--- config.mk ---
export PLATFORM = ihp-sg13g2
export DESIGN_NAME = mem_port_arbiter
export DESIGN_NICKNAME = d
export VERILOG_FILES = /design/src/rtl/mem_port_arbiter.sv
export SDC_FILE = /design/constraint.sdc
export NUM_CORES = 1
export LEC_CHECK = 0
export ABC_AREA = 1
export BUFFER_PORTS_ARGS = -buffer_cell sg13g2_buf_2
export CAP_MARGIN = 20
export CORE_UTILIZATION = 45
export CTS_CLUSTER_SIZE = 4
export DETAILED_ROUTE_END_ITERATION = 8
export HOLD_SLACK_MARGIN = 0.02
export PLACE_DENSITY = 0.86
export SYNTH_ARGS = -nofsm -noshare
export SYNTH_HDL_FRONTEND = slang
export SYNTH_SLANG_ARGS = --single-unit
export TNS_END_PERCENT = 10
--- constraint.sdc ---
create_clock -name clock -period 1.42 [get_ports clock]
set_input_delay 0.071 -clock clock [delete_from_list [all_inputs] [get_ports clock]]
set_output_delay 0.071 -clock clock [all_outputs]
set_load 0.005 [all_outputs]
--- src/rtl/mem_port_arbiter.sv ---
// mem_port_arbiter
//
// Shares one single-port unified memory between the fetch stage and the MEM
// stage. Requests are served one at a time through an IDLE -> BUSY -> RESP
// sequence. BUSY waits for mem_ready, or gives up after TIMEOUT cycles and
// completes with bus_err. stall holds the pipeline while any request is
// still outstanding.
//
// Build option:
//   MEM_ARB_FAIR_EN  When both requesters contend, grant the one that did not
//                    win last time. When undefined, data always wins.
//
// Ports:
//   clock, reset             clock; synchronous active-high reset
//   if_req/if_addr           fetch read request (held until if_ack)
//   if_rdata/if_ack          fetch read data and one-cycle completion pulse
//   d_req/d_we/d_addr/d_wdata data request (held until d_ack)
//   d_rdata/d_ack            data read result and one-cycle completion pulse
//   bus_err                  pulses with the ack of a timed-out access
//   stall                    pipeline hold request
//   mem_req/mem_we/mem_addr/mem_wdata  memory access outputs
//   mem_rdata/mem_ready      memory read data and completion
module mem_port_arbiter #(
    parameter int ADDR_W  = 32,
    parameter int DATA_W  = 32,
    parameter int TIMEOUT = 255
) (
    input  logic              clock,
    input  logic              reset,
    input  logic              if_req,
    input  logic [ADDR_W-1:0] if_addr,
    output logic [DATA_W-1:0] if_rdata,
    output logic              if_ack,
    input  logic              d_req,
    input  logic              d_we,
    input  logic [ADDR_W-1:0] d_addr,
    input  logic [DATA_W-1:0] d_wdata,
    output logic [DATA_W-1:0] d_rdata,
    output logic              d_ack,
    output logic              bus_err,
    output logic              stall,
    output logic              mem_req,
    output logic              mem_we,
    output logic [ADDR_W-1:0] mem_addr,
    output logic [DATA_W-1:0] mem_wdata,
    input  logic [DATA_W-1:0] mem_rdata,
    input  logic              mem_ready
);

    typedef enum logic [1:0] {IDLE, BUSY, RESP} state_t;

    localparam logic GRANT_FETCH = 1'b0;
    localparam logic GRANT_DATA  = 1'b1;
    localparam logic [7:0] TIMEOUT_CNT = 8'(TIMEOUT);

    state_t            state_q,     state_d;
    logic              grant_q,     grant_d;
    logic              last_q,      last_d;
    logic [7:0]        cnt_q,       cnt_d;
    logic              mem_we_q,    mem_we_d;
    logic [ADDR_W-1:0] mem_addr_q,  mem_addr_d;
    logic [DATA_W-1:0] mem_wdata_q, mem_wdata_d;
    logic [DATA_W-1:0] if_rdata_q,  if_rdata_d;
    logic [DATA_W-1:0] d_rdata_q,   d_rdata_d;
    logic              if_ack_q,    if_ack_d;
    logic              d_ack_q,     d_ack_d;
    logic              bus_err_q,   bus_err_d;

    logic prefer_data;
    logic pick_data;
    logic done_ok;
    logic done_tmo;

`ifdef MEM_ARB_FAIR_EN
    // Alternate: data is preferred only if fetch won the previous grant.
    assign prefer_data = (last_q == GRANT_FETCH);
`else
    // last_grant is still tracked, but data wins contention regardless.
    assign prefer_data = (last_q == GRANT_DATA) | 1'b1;
`endif

    assign pick_data = d_req & (~if_req | prefer_data);
    assign done_ok   = (state_q == BUSY) & mem_ready;
    assign done_tmo  = (state_q == BUSY) & ~mem_ready &
                       (TIMEOUT != 0) & (cnt_q == TIMEOUT_CNT);

    always_comb begin
        state_d     = state_q;
        grant_d     = grant_q;
        last_d      = last_q;
        cnt_d       = cnt_q;
        mem_we_d    = mem_we_q;
        mem_addr_d  = mem_addr_q;
        mem_wdata_d = mem_wdata_q;
        if_rdata_d  = if_rdata_q;
        d_rdata_d   = d_rdata_q;
        if_ack_d    = 1'b0;
        d_ack_d     = 1'b0;
        bus_err_d   = 1'b0;

        unique case (state_q)
            IDLE: begin
                if (if_req | d_req) begin
                    grant_d     = pick_data;
                    last_d      = pick_data;
                    mem_addr_d  = pick_data ? d_addr : if_addr;
                    mem_we_d    = pick_data & d_we;
                    mem_wdata_d = pick_data ? d_wdata : '0;
                    cnt_d       = '0;
                    state_d     = BUSY;
                end
            end
            BUSY: begin
                cnt_d = cnt_q + 8'd1;
                if (done_ok) begin
                    if (grant_q == GRANT_FETCH) begin
                        if_rdata_d = mem_rdata;
                    end else if (!mem_we_q) begin
                        d_rdata_d = mem_rdata;
                    end
                end else if (done_tmo) begin
                    // A timed-out access returns zero to whoever won it.
                    if (grant_q == GRANT_FETCH) begin
                        if_rdata_d = '0;
                    end else begin
                        d_rdata_d = '0;
                    end
                    bus_err_d = 1'b1;
                end
                if (done_ok | done_tmo) begin
                    // Acks are registered so they line up with the RESP cycle.
                    if_ack_d = (grant_q == GRANT_FETCH);
                    d_ack_d  = (grant_q == GRANT_DATA);
                    state_d  = RESP;
                end
            end
            RESP: begin
                // Requesters still hold req while seeing their ack; ignore them.
                state_d = IDLE;
            end
            default: state_d = IDLE;
        endcase
    end

    always_ff @(posedge clock) begin
        if (reset) begin
            state_q     <= IDLE;
            grant_q     <= GRANT_FETCH;
            last_q      <= GRANT_FETCH;
            cnt_q       <= '0;
            mem_we_q    <= 1'b0;
            mem_addr_q  <= '0;
            mem_wdata_q <= '0;
            if_rdata_q  <= '0;
            d_rdata_q   <= '0;
            if_ack_q    <= 1'b0;
            d_ack_q     <= 1'b0;
            bus_err_q   <= 1'b0;
        end else begin
            state_q     <= state_d;
            grant_q     <= grant_d;
            last_q      <= last_d;
            cnt_q       <= cnt_d;
            mem_we_q    <= mem_we_d;
            mem_addr_q  <= mem_addr_d;
            mem_wdata_q <= mem_wdata_d;
            if_rdata_q  <= if_rdata_d;
            d_rdata_q   <= d_rdata_d;
            if_ack_q    <= if_ack_d;
            d_ack_q     <= d_ack_d;
            bus_err_q   <= bus_err_d;
        end
    end

    assign mem_req   = (state_q == BUSY);
    assign mem_we    = mem_we_q;
    assign mem_addr  = mem_addr_q;
    assign mem_wdata = mem_wdata_q;
    assign if_rdata  = if_rdata_q;
    assign d_rdata   = d_rdata_q;
    assign if_ack    = if_ack_q;
    assign d_ack     = d_ack_q;
    assign bus_err   = bus_err_q;

    // Combinational on purpose: the pipeline must freeze in the same cycle a
    // request appears, and release in the cycle its ack is seen.
    assign stall = (if_req & ~if_ack_q) | (d_req & ~d_ack_q);

endmodule

==> impl_metrics.ini, run 1 <==
[global_routing]
grt_overflow = 0
grt_pass1_wl_mm = 54.4
antenna_found_initial = 0
grt_max_degree = 17
grt_usage = 0.120
grt_pass1_vias = 7445

[power_and_ir_drop]
peakVddDrop_uv = 7150
comb_power_share = 0.121
p_sw_frac = 0.193
powerDensity_nw_per_um2 = 632
clkPwrFrac = 0.392
power_leakage_uw = 0.637
internal_power_uw = 9980
p_sw_uw = 2380
p_seq_frac = 0.487

[synthesis]
synth_cell_types = 24
synth_most_common_cell = dfrbpq_1
ys.flop_type = dfrbpq_1
seq_area_frac_synth = 0.572
synth_common_cells = dfrbpq_1 (143), nand2_1 (140), a21oi_1 (99)
synth_seq_cells = 143
yosysTopAreaCell = dfrbpq_1
synth_warnings = 1
synth_top_area_frac = 0.572
synthTopCellsByArea = dfrbpq_1 (57%), nand2_1 (8.3%), a21oi_1 (7.3%)
synth_area_um2 = 12200
synthCells = 759
syn_avg_cell_area_um2 = 16.1

[floorplan]
rows = 43
taps = 0
start_util = 0.457
fp.dieW_um = 200
fp.dieH_um = 200
io_pins = 268
die-area_um2 = 40000
core_um2 = 26800

[clock_network]
cts_made_buffers = 49
cts_tree = done
clkTransAtPathRegs_ps = 30
clockBufferDepth = 3
h-tree-depth = 5
clk_latency_ps = 370
cts.sinks = 143
clock-root-buffer = buf_8

[sta]
finalMaxSlewViolations = 0
setup_viol = 0
postLayoutSetupSlackWorst_ps = 126
slew_headroom = 0.899
fin_tns_setup_ps = 0
finClkSkew_ps = 5.60
hold_viol = 0
fanout_violations = 1
tightest_slew_ps = 253
max_freq_mhz = 773
fin_crit_ps = 1290
fin_crit_sh = 0.911
grt_setup_unrepaired = false

[place]
dpl.hpwl_mm = 23.9
io_buffers = 267
dp_slack_ps = 121
gp_congestion = 0.576

[cells_and_area]
drive_above_1_share = 0.267
areaGrowthSynthToFinish_pct = 59.9
diodes = 0
nets = 1520

[route]
vias = 7574
wl_metal2_mm = 20.1
drc = 0
drtAntennaViolNets = 0
dr.pass1.iters = 5
routed_wl_mm = 36.3
drt_iter0_markers = 598
post_drt_wl_per_cell_um = 25.9
route.metal4.wl_mm = 2.67
wl_metal3_mm = 13.5
viasPerCell = 5.41

[worst_setup_path]
worstSetupStartpointType = flop
critPathMaxFanout = 8
cp.arrival_ps = 1520
cp-end-kind = flop
path_class = flop to flop
critPathRequiredTime_ps = 1650

[run_status]
status = finished with violations
violations = fanout limit

[run]
drv_cap = 0

[min_path]
hp-class = input port to flop
final timing paths:
path	from	end	slack (ps)	depth (start not counted)
setup reg to reg	state_q[1]	mem_addr[8]	130	9
hold reg to reg	grant_q	d_ack	270	1
hold / removal	if_req	cnt_q[5]	90	5
setup / recovery	state_q[1]	mem_addr[8]	130	9
power groups by stage:
stage          Clock, uW  Combinational, uW  Sequential (uW)
2_1_floorplan          0                614             6030
3_3_place_gp           0               1140             6040
3_5_place_dp           0               1180             6050
4_1_cts             4860               1430             6010
5_1_grt             5090               1630             6040
6_report            4850               1500             6020
metrics by stage:
step,hold slack (ps),instances,utilization,area (um2),total power [uW]
finish,94.1,1399,0.732,19600,12400
floorplan,181,901,-,13300,6640
global placement,244,1204,0.592,15800,7190
global route,87.0,1399,0.732,19600,12800
CTS,54.0,1399,0.731,19600,12300
detailed placement,245,1204,0.592,15800,7230
sequential cells by signal, indices dropped and copies added (netlist names):
register / flops
mem_wdata: 32
bus_err: 1
if_ack: 1
d_ack: 1
grant_q: 1
state_q: 2
if_rdata: 32
mem_we: 1
cnt_q: 8
mem_addr: 32
d_rdata: 32
cells in the final DEF, fill, tap and decap left out, types with 2 or more instances in the layout:
master	n
nand2_2	5
nor2_1	25
inv_2	2
inv_1	65
dlygate4sd3_1	131
and2_1	2
nand3_1	68
nand2_1	140
nand2b_1	3
buf_16	16
a21oi_1	99
nor3_1	7
buf_1	87
o21ai_1	68
nor2_2	41
nor2b_1	42
dfrbpq_1	143
buf_2	272
buf_8	33
tiehi	143
critical path, cell delays in order, from the launching register on:
cell and delay [ps]:
dfrbpq_1 180, inv_2 50, nand2_2 80, inv_2 90
a21oi_2 70, nor2_2 90, buf_1 200, buf_1 200
o21ai_1 110, a21oi_1 100
cell type report:
type / count / area (um2)
Clock buffer: 49 / 1500
Multi-Input combinational cell: 505 / 4390
Fill cell: 1094 / 7190
Inverter: 53 / 305
Tie cell: 143 / 1040
Sequential cell: 143 / 7010
Timing Repair Buffer: 491 / 5250
Clock inverter: 15 / 81.6
layer usage:
layer | track usage | share of wire
Metal5 | 0 | 0.00085
Metal4 | 0.0130 | 0.074
Metal3 | 0.160 | 0.37
Metal2 | 0.328 | 0.55
logic make-up after synthesis:
family	after synthesis	share of synthesized area
compound gates	168	0.125
buf+inv	110	0.0688
flops	143	0.572
other cells	1	0.000593
simple gates	337	0.233
what timing repair did:
action,CTS,global route
setup buffers,0,0
hold buffers,131,0
resized for setup,0,2
hold endpoints to repair,132,0
setup endpoints to repair,0,7
Note: power is estimated with default switching activity, not from simulation.
==> run 2, diff against run 1 <==
--- a/config.mk
+++ b/config.mk
@@ -5,7 +5,7 @@
 export SDC_FILE = /design/constraint.sdc
 export NUM_CORES = 1
 export LEC_CHECK = 0
-export ABC_AREA = 1
+export ABC_AREA = 0
 export BUFFER_PORTS_ARGS = -buffer_cell sg13g2_buf_2
 export CAP_MARGIN = 20
 export CORE_UTILIZATION = 45
==> impl_metrics.ini, run 2 <==
[run_status]
status = finished with violations
violations = fanout limit

[worst_setup_path]
critPathRequiredTime_ps = 1660
rr_endpoint = if_rdata[2]
cp.arrival_ps = 1600
worstSetupStartpointType = flop
reg2reg_slack_ps = 60
path_class = flop to flop
cp-endpoint = if_rdata[2]
crit_path_start = state_q[1]
r2r-start = state_q[1]
critPathMaxFanout = 8
cp-end-kind = flop
reg2reg_depth = 6

[synthesis]
synthCells = 681
yosysTopAreaCell = dfrbpq_1
synth_cell_types = 31
synthTopCellsByArea = dfrbpq_1 (59%), nor2_1 (6.5%), o21ai_1 (5.4%)
ys.flop_type = dfrbpq_1
seq_area_frac_synth = 0.586
synth_common_cells = dfrbpq_1 (143), nor2_1 (107), o21ai_1 (71)
syn_avg_cell_area_um2 = 17.5
synth_area_um2 = 11900
synth_top_area_frac = 0.586
synth_warnings = 1
synth_most_common_cell = dfrbpq_1
synth_seq_cells = 143

[global_routing]
grt_pass1_wl_mm = 50.4
grt_usage = 0.114
antenna_found_initial = 0
grt_pass1_vias = 6814
grt_overflow = 0
grt_max_degree = 17

[sta]
finClkSkew_ps = 7.69
hold_viol = 0
fin_tns_setup_ps = 0
max_freq_mhz = 734
grt_setup_unrepaired = false
finalMaxSlewViolations = 0
slew_headroom = 0.894
tightest_slew_ps = 266
fanout_violations = 1
fin_crit_sh = 0.960
fin_crit_ps = 1360
setup_viol = 0

[cells_and_area]
drive_above_1_share = 0.255
areaGrowthSynthToFinish_pct = 59.4
final_core_utilization = 0.739
n_fill_cell = 1021
layout_common_cells = buf_2 (274), dfrbpq_1 (143), tiehi (143)
diodes = 0
nets = 1421
mostFrequentLayoutCell = buf_2

[clock_network]
clk_latency_ps = 370
clkTransAtPathRegs_ps = 20
cts.sinks = 143
clockBufferDepth = 3
postCtsSetupRepairBufs = 0
cts_tree = done
cts_resized = 0
cts_made_buffers = 49
clock-root-buffer = buf_8
h-tree-depth = 5

[power_and_ir_drop]
power_leakage_uw = 0.603
comb_power_share = 0.100
powerDensity_nw_per_um2 = 626
clkPwrFrac = 0.407
p_seq_frac = 0.492
peakVddDrop_uv = 10900
internal_power_uw = 9780
p_sw_uw = 2150
p_sw_frac = 0.181

[floorplan]
taps = 0
die-area_um2 = 39200
io_pins = 268
core_um2 = 25800
fp.dieW_um = 198
rows = 42
start_util = 0.464
fp.dieH_um = 198

[route]
dr.pass1.iters = 4
vias = 6871
viasPerCell = 5.29
drtAntennaViolNets = 0
routed_wl_mm = 33.8
drc = 0
post_drt_wl_per_cell_um = 26.0
drt_iter0_markers = 580

[place]
gp_congestion = 0.561
dpl.hpwl_mm = 22.4
io_buffers = 267

[min_path]
worstHoldStart = d_addr[1]
hp-class = input port to flop

[run]
drv_cap = 0
-- run 2: how the worst min path moves through the flow --
stage,to,cells past startpoint
6_report,mem_addr[1],4
3_3_place_gp,mem_wdata[21],3
4_1_cts,mem_addr[1],4
3_5_place_dp,mem_wdata[25],3
5_1_grt,mem_addr[1],4
2_1_floorplan,if_rdata[10],2
-- run 2: cell type report --
type | instances | area, um2 | share of cell area
sequential | 143 | 7010 | 0.368
inverter | 71 | 392 | 0.0206
clock inverter | 15 | 81.6 | 0.00429
clock buffer | 49 | 1500 | 0.0790
tie | 143 | 1040 | 0.0545
timing repair buffer | 462 | 5050 | 0.265
multi-input combinational | 417 | 3970 | 0.208
-- run 2: repair_timing --
item / CTS / global route
endpoints found under the hold margin: 130 / 0
setup endpoints to repair: 0 / 0
hold buffers: 129 / 0
-- run 2: layer usage --
metal / part of all wire / global-route usage / wire, um / vias up
Metal1: - / - / - / 3405
Metal2: 0.58 / 0.325 / 19500 / 3127
Metal3: 0.36 / 0.145 / 12100 / 339
Metal4: 0.064 / 0.00611 / 2170 / 0
Metal5: 0 / 0 / 0 / -
-- run 2: metrics by stage --
step / power [uW] / worst slack (ps) / hold slack, ps / cells / area, um2
after floorplan: 6380 / 386 / 174 / 823 / 13000
after global placement: 6780 / 219 / 244 / 1107 / 15400
after detailed placement: 6810 / 130 / 247 / 1107 / 15400
after CTS: 11900 / 113 / 20.2 / 1300 / 19000
after global routing: 12300 / 4.31 / 21.8 / 1300 / 19000
final: 11900 / 57.0 / 46.1 / 1300 / 19000
-- run 2: kinds of logic after synthesis --
kind of cell | share of synthesized area
simple gates | 0.183
flops | 0.586
buf+inv | 0.0807
compound gates | 0.0946
mux | 0.0486
xor+xnor | 0.00608
other cells | 0.000608
-- run 2: critical path: stages, from the launching register on --
cell and delay [ps]:
dfrbpq_1 230, nand2b_2 200, nor3_2 140, buf_8 130
nand3_1 80, dlygate4sd3_1 400, o21ai_1 50
-- run 2: power groups by stage --
stage	registers (uW)	clock network [uW]	logic [uW]
final	5870	4860	1200
after floorplan	5900	0	483
after detailed placement	5910	0	902
after global placement	5900	0	883
after CTS	5870	4880	1150
after global routing	5890	5100	1300
==> run 3, diff against run 2 <==
--- a/config.mk
+++ b/config.mk
@@ -13,6 +13,7 @@
 export DETAILED_ROUTE_END_ITERATION = 8
 export HOLD_SLACK_MARGIN = 0.02
 export PLACE_DENSITY = 0.86
+export REMOVE_ABC_BUFFERS = 1
 export SYNTH_ARGS = -nofsm -noshare
 export SYNTH_HDL_FRONTEND = slang
 export SYNTH_SLANG_ARGS = --single-unit
==> impl_metrics.ini, run 3 (synthesis gave the netlist of run 2 again) <==
[power_and_ir_drop]
clkPwrFrac = 0.405
power_uw = 12000
p_sw_uw = 2180
comb_power_share = 0.104
peakVddDrop_uv = 12000
p_sw_frac = 0.182
powerDensity_nw_per_um2 = 624
internal_power_uw = 9790
power_leakage_uw = 0.593
p_seq_frac = 0.491

[clock_network]
clkTransAtPathRegs_ps = 30
cts_resized = 0
h-tree-depth = 5
clock-root-buffer = buf_8
cts.sinks = 143
clk_latency_ps = 370
cts_made_buffers = 49
cts_tree = done
clockBufferDepth = 3

[floorplan]
core_um2 = 25800
rows = 42
fp.dieW_um = 198
io_pins = 268
die-area_um2 = 39200
start_util = 0.464
fp.dieH_um = 198
taps = 0

[worst_setup_path]
reg2reg_depth = 6
slowest_stage = dfrbpq_1
cp.arrival_ps = 1540
cp-end-kind = flop
r2r-start = cnt_q[2]
worstSetupStartpointType = flop
cp_num_buf_inv = 2
critPathMaxFanout = 8
reg2reg_slack_ps = 120
critPathRequiredTime_ps = 1660
critPathMaxStageDelay_ps = 230
rr_endpoint = if_rdata[3]
path_class = flop to flop
cp_cell_sequence = and4_1 -> nand4_1 -> a22oi_1 -> buf_8 -> buf_1 -> o21ai_1
cp_top_family = simple AND/OR/NAND/NOR gates

[cells_and_area]
nets = 1436
diodes = 0
drive_above_1_share = 0.254
areaGrowthSynthToFinish_pct = 60.6
multi_input_area_um2 = 3970
mostFrequentLayoutCell = buf_2
seq_area_um2 = 7010
final_area_um2 = 19200
layout_common_cells = buf_2 (275), dfrbpq_1 (143), tiehi (143)
n_fill_cell = 1038
final_cell_count_no_fill = 1315

[run]
drv_cap = 0

[sta]
tightest_slew_ps = 289
setup_viol = 0
max_freq_mhz = 769
hold_viol = 0
slew_headroom = 0.885
postLayoutSetupSlackWorst_ps = 119
finalMaxSlewViolations = 0
fanout_violations = 1
fin_crit_ps = 1300
fin_crit_sh = 0.916
finClkSkew_ps = 11.0
grt_setup_unrepaired = false

[min_path]
worstHoldStart = if_req
hp-class = input port to flop
min_to = cnt_q[0]
hold-path-cell-count = 4

[global_routing]
grt_usage = 0.119
grt_pass1_vias = 6898
grt_overflow = 0
grt_pass1_wl_mm = 52.6
antenna_found_initial = 0
grt_max_degree = 17

[route]
vias = 7063
post_drt_wl_per_cell_um = 27.1
dr.pass1.iters = 5
viasPerCell = 5.37
drt_iter0_markers = 548
drtAntennaViolNets = 0
routed_wl_mm = 35.7
drc = 0

[run_status]
status = finished with violations
violations = fanout limit

[place]
gp_congestion = 0.528
dpl.hpwl_mm = 22.6
dp_slack_ps = 140
io_buffers = 267
dp.cells = 1117
placed_area_um2 = 15400
run 3: worst register-to-register path, delay by kind of cell (launching register included):
family / cells / stage delay (ps)
buffers and inverters: 2 / 310
AOI/OAI and AO/OA: 2 / 250
and+or+nand+nor: 2 / 410
DFF: 1 / 230
run 3: layer usage:
layer	share of wire	track usage	routed length (um)
Metal2	0.57	0.339	20500
Metal3	0.36	0.147	12700
Metal4	0.070	0.0141	2490
Metal5	0.000056	0	2
run 3: worst max path at each step:
stage                     cells past startpoint       start  slack, ps           end
final                                         6    cnt_q[2]        120   if_rdata[3]
after global routing                          6    cnt_q[2]         60  if_rdata[29]
after CTS                                     5  state_q[1]        130   if_rdata[2]
after detailed placement                      5  state_q[1]        140   if_rdata[2]
after global placement                        6    cnt_q[2]        220  if_rdata[21]
after floorplan                               4    cnt_q[2]       -120   if_rdata[0]
run 3: power by group through the flow:
| stage | registers (uW) | clock network, uW | logic [uW] |
|---|---|---|---|
| floorplan | 5900 | 0 | 371 |
| global placement | 5900 | 0 | 899 |
| detailed placement | 5910 | 0 | 916 |
| CTS | 5870 | 4840 | 1170 |
| global route | 5890 | 5100 | 1350 |
| finish | 5880 | 4840 | 1250 |
run 3: cell type report:
type,instances,area share
tie cells,143,0.0541
multi-input cells,417,0.207
clock inverters,15,0.00426
inverters,71,0.0204
clock buffers,49,0.0784
flip-flops and latches,143,0.365
repair buffers,477,0.271
run 3: stage by stage:
step	hold slack, ps	util	TNS (ps)
5_1_grt	128	0.745	0
4_1_cts	81.9	0.744	0
6_report	117	0.745	0
3_3_place_gp	244	0.600	0
2_1_floorplan	124	-	-4750
3_5_place_dp	248	0.600	0
run 3: timing repair:
item | 4_1_cts | 5_1_grt
endpoints found under the hold margin | 132 | 0
hold buffers | 130 | 0
setup buffers | 0 | 4
endpoints found under the setup margin | 0 | 2
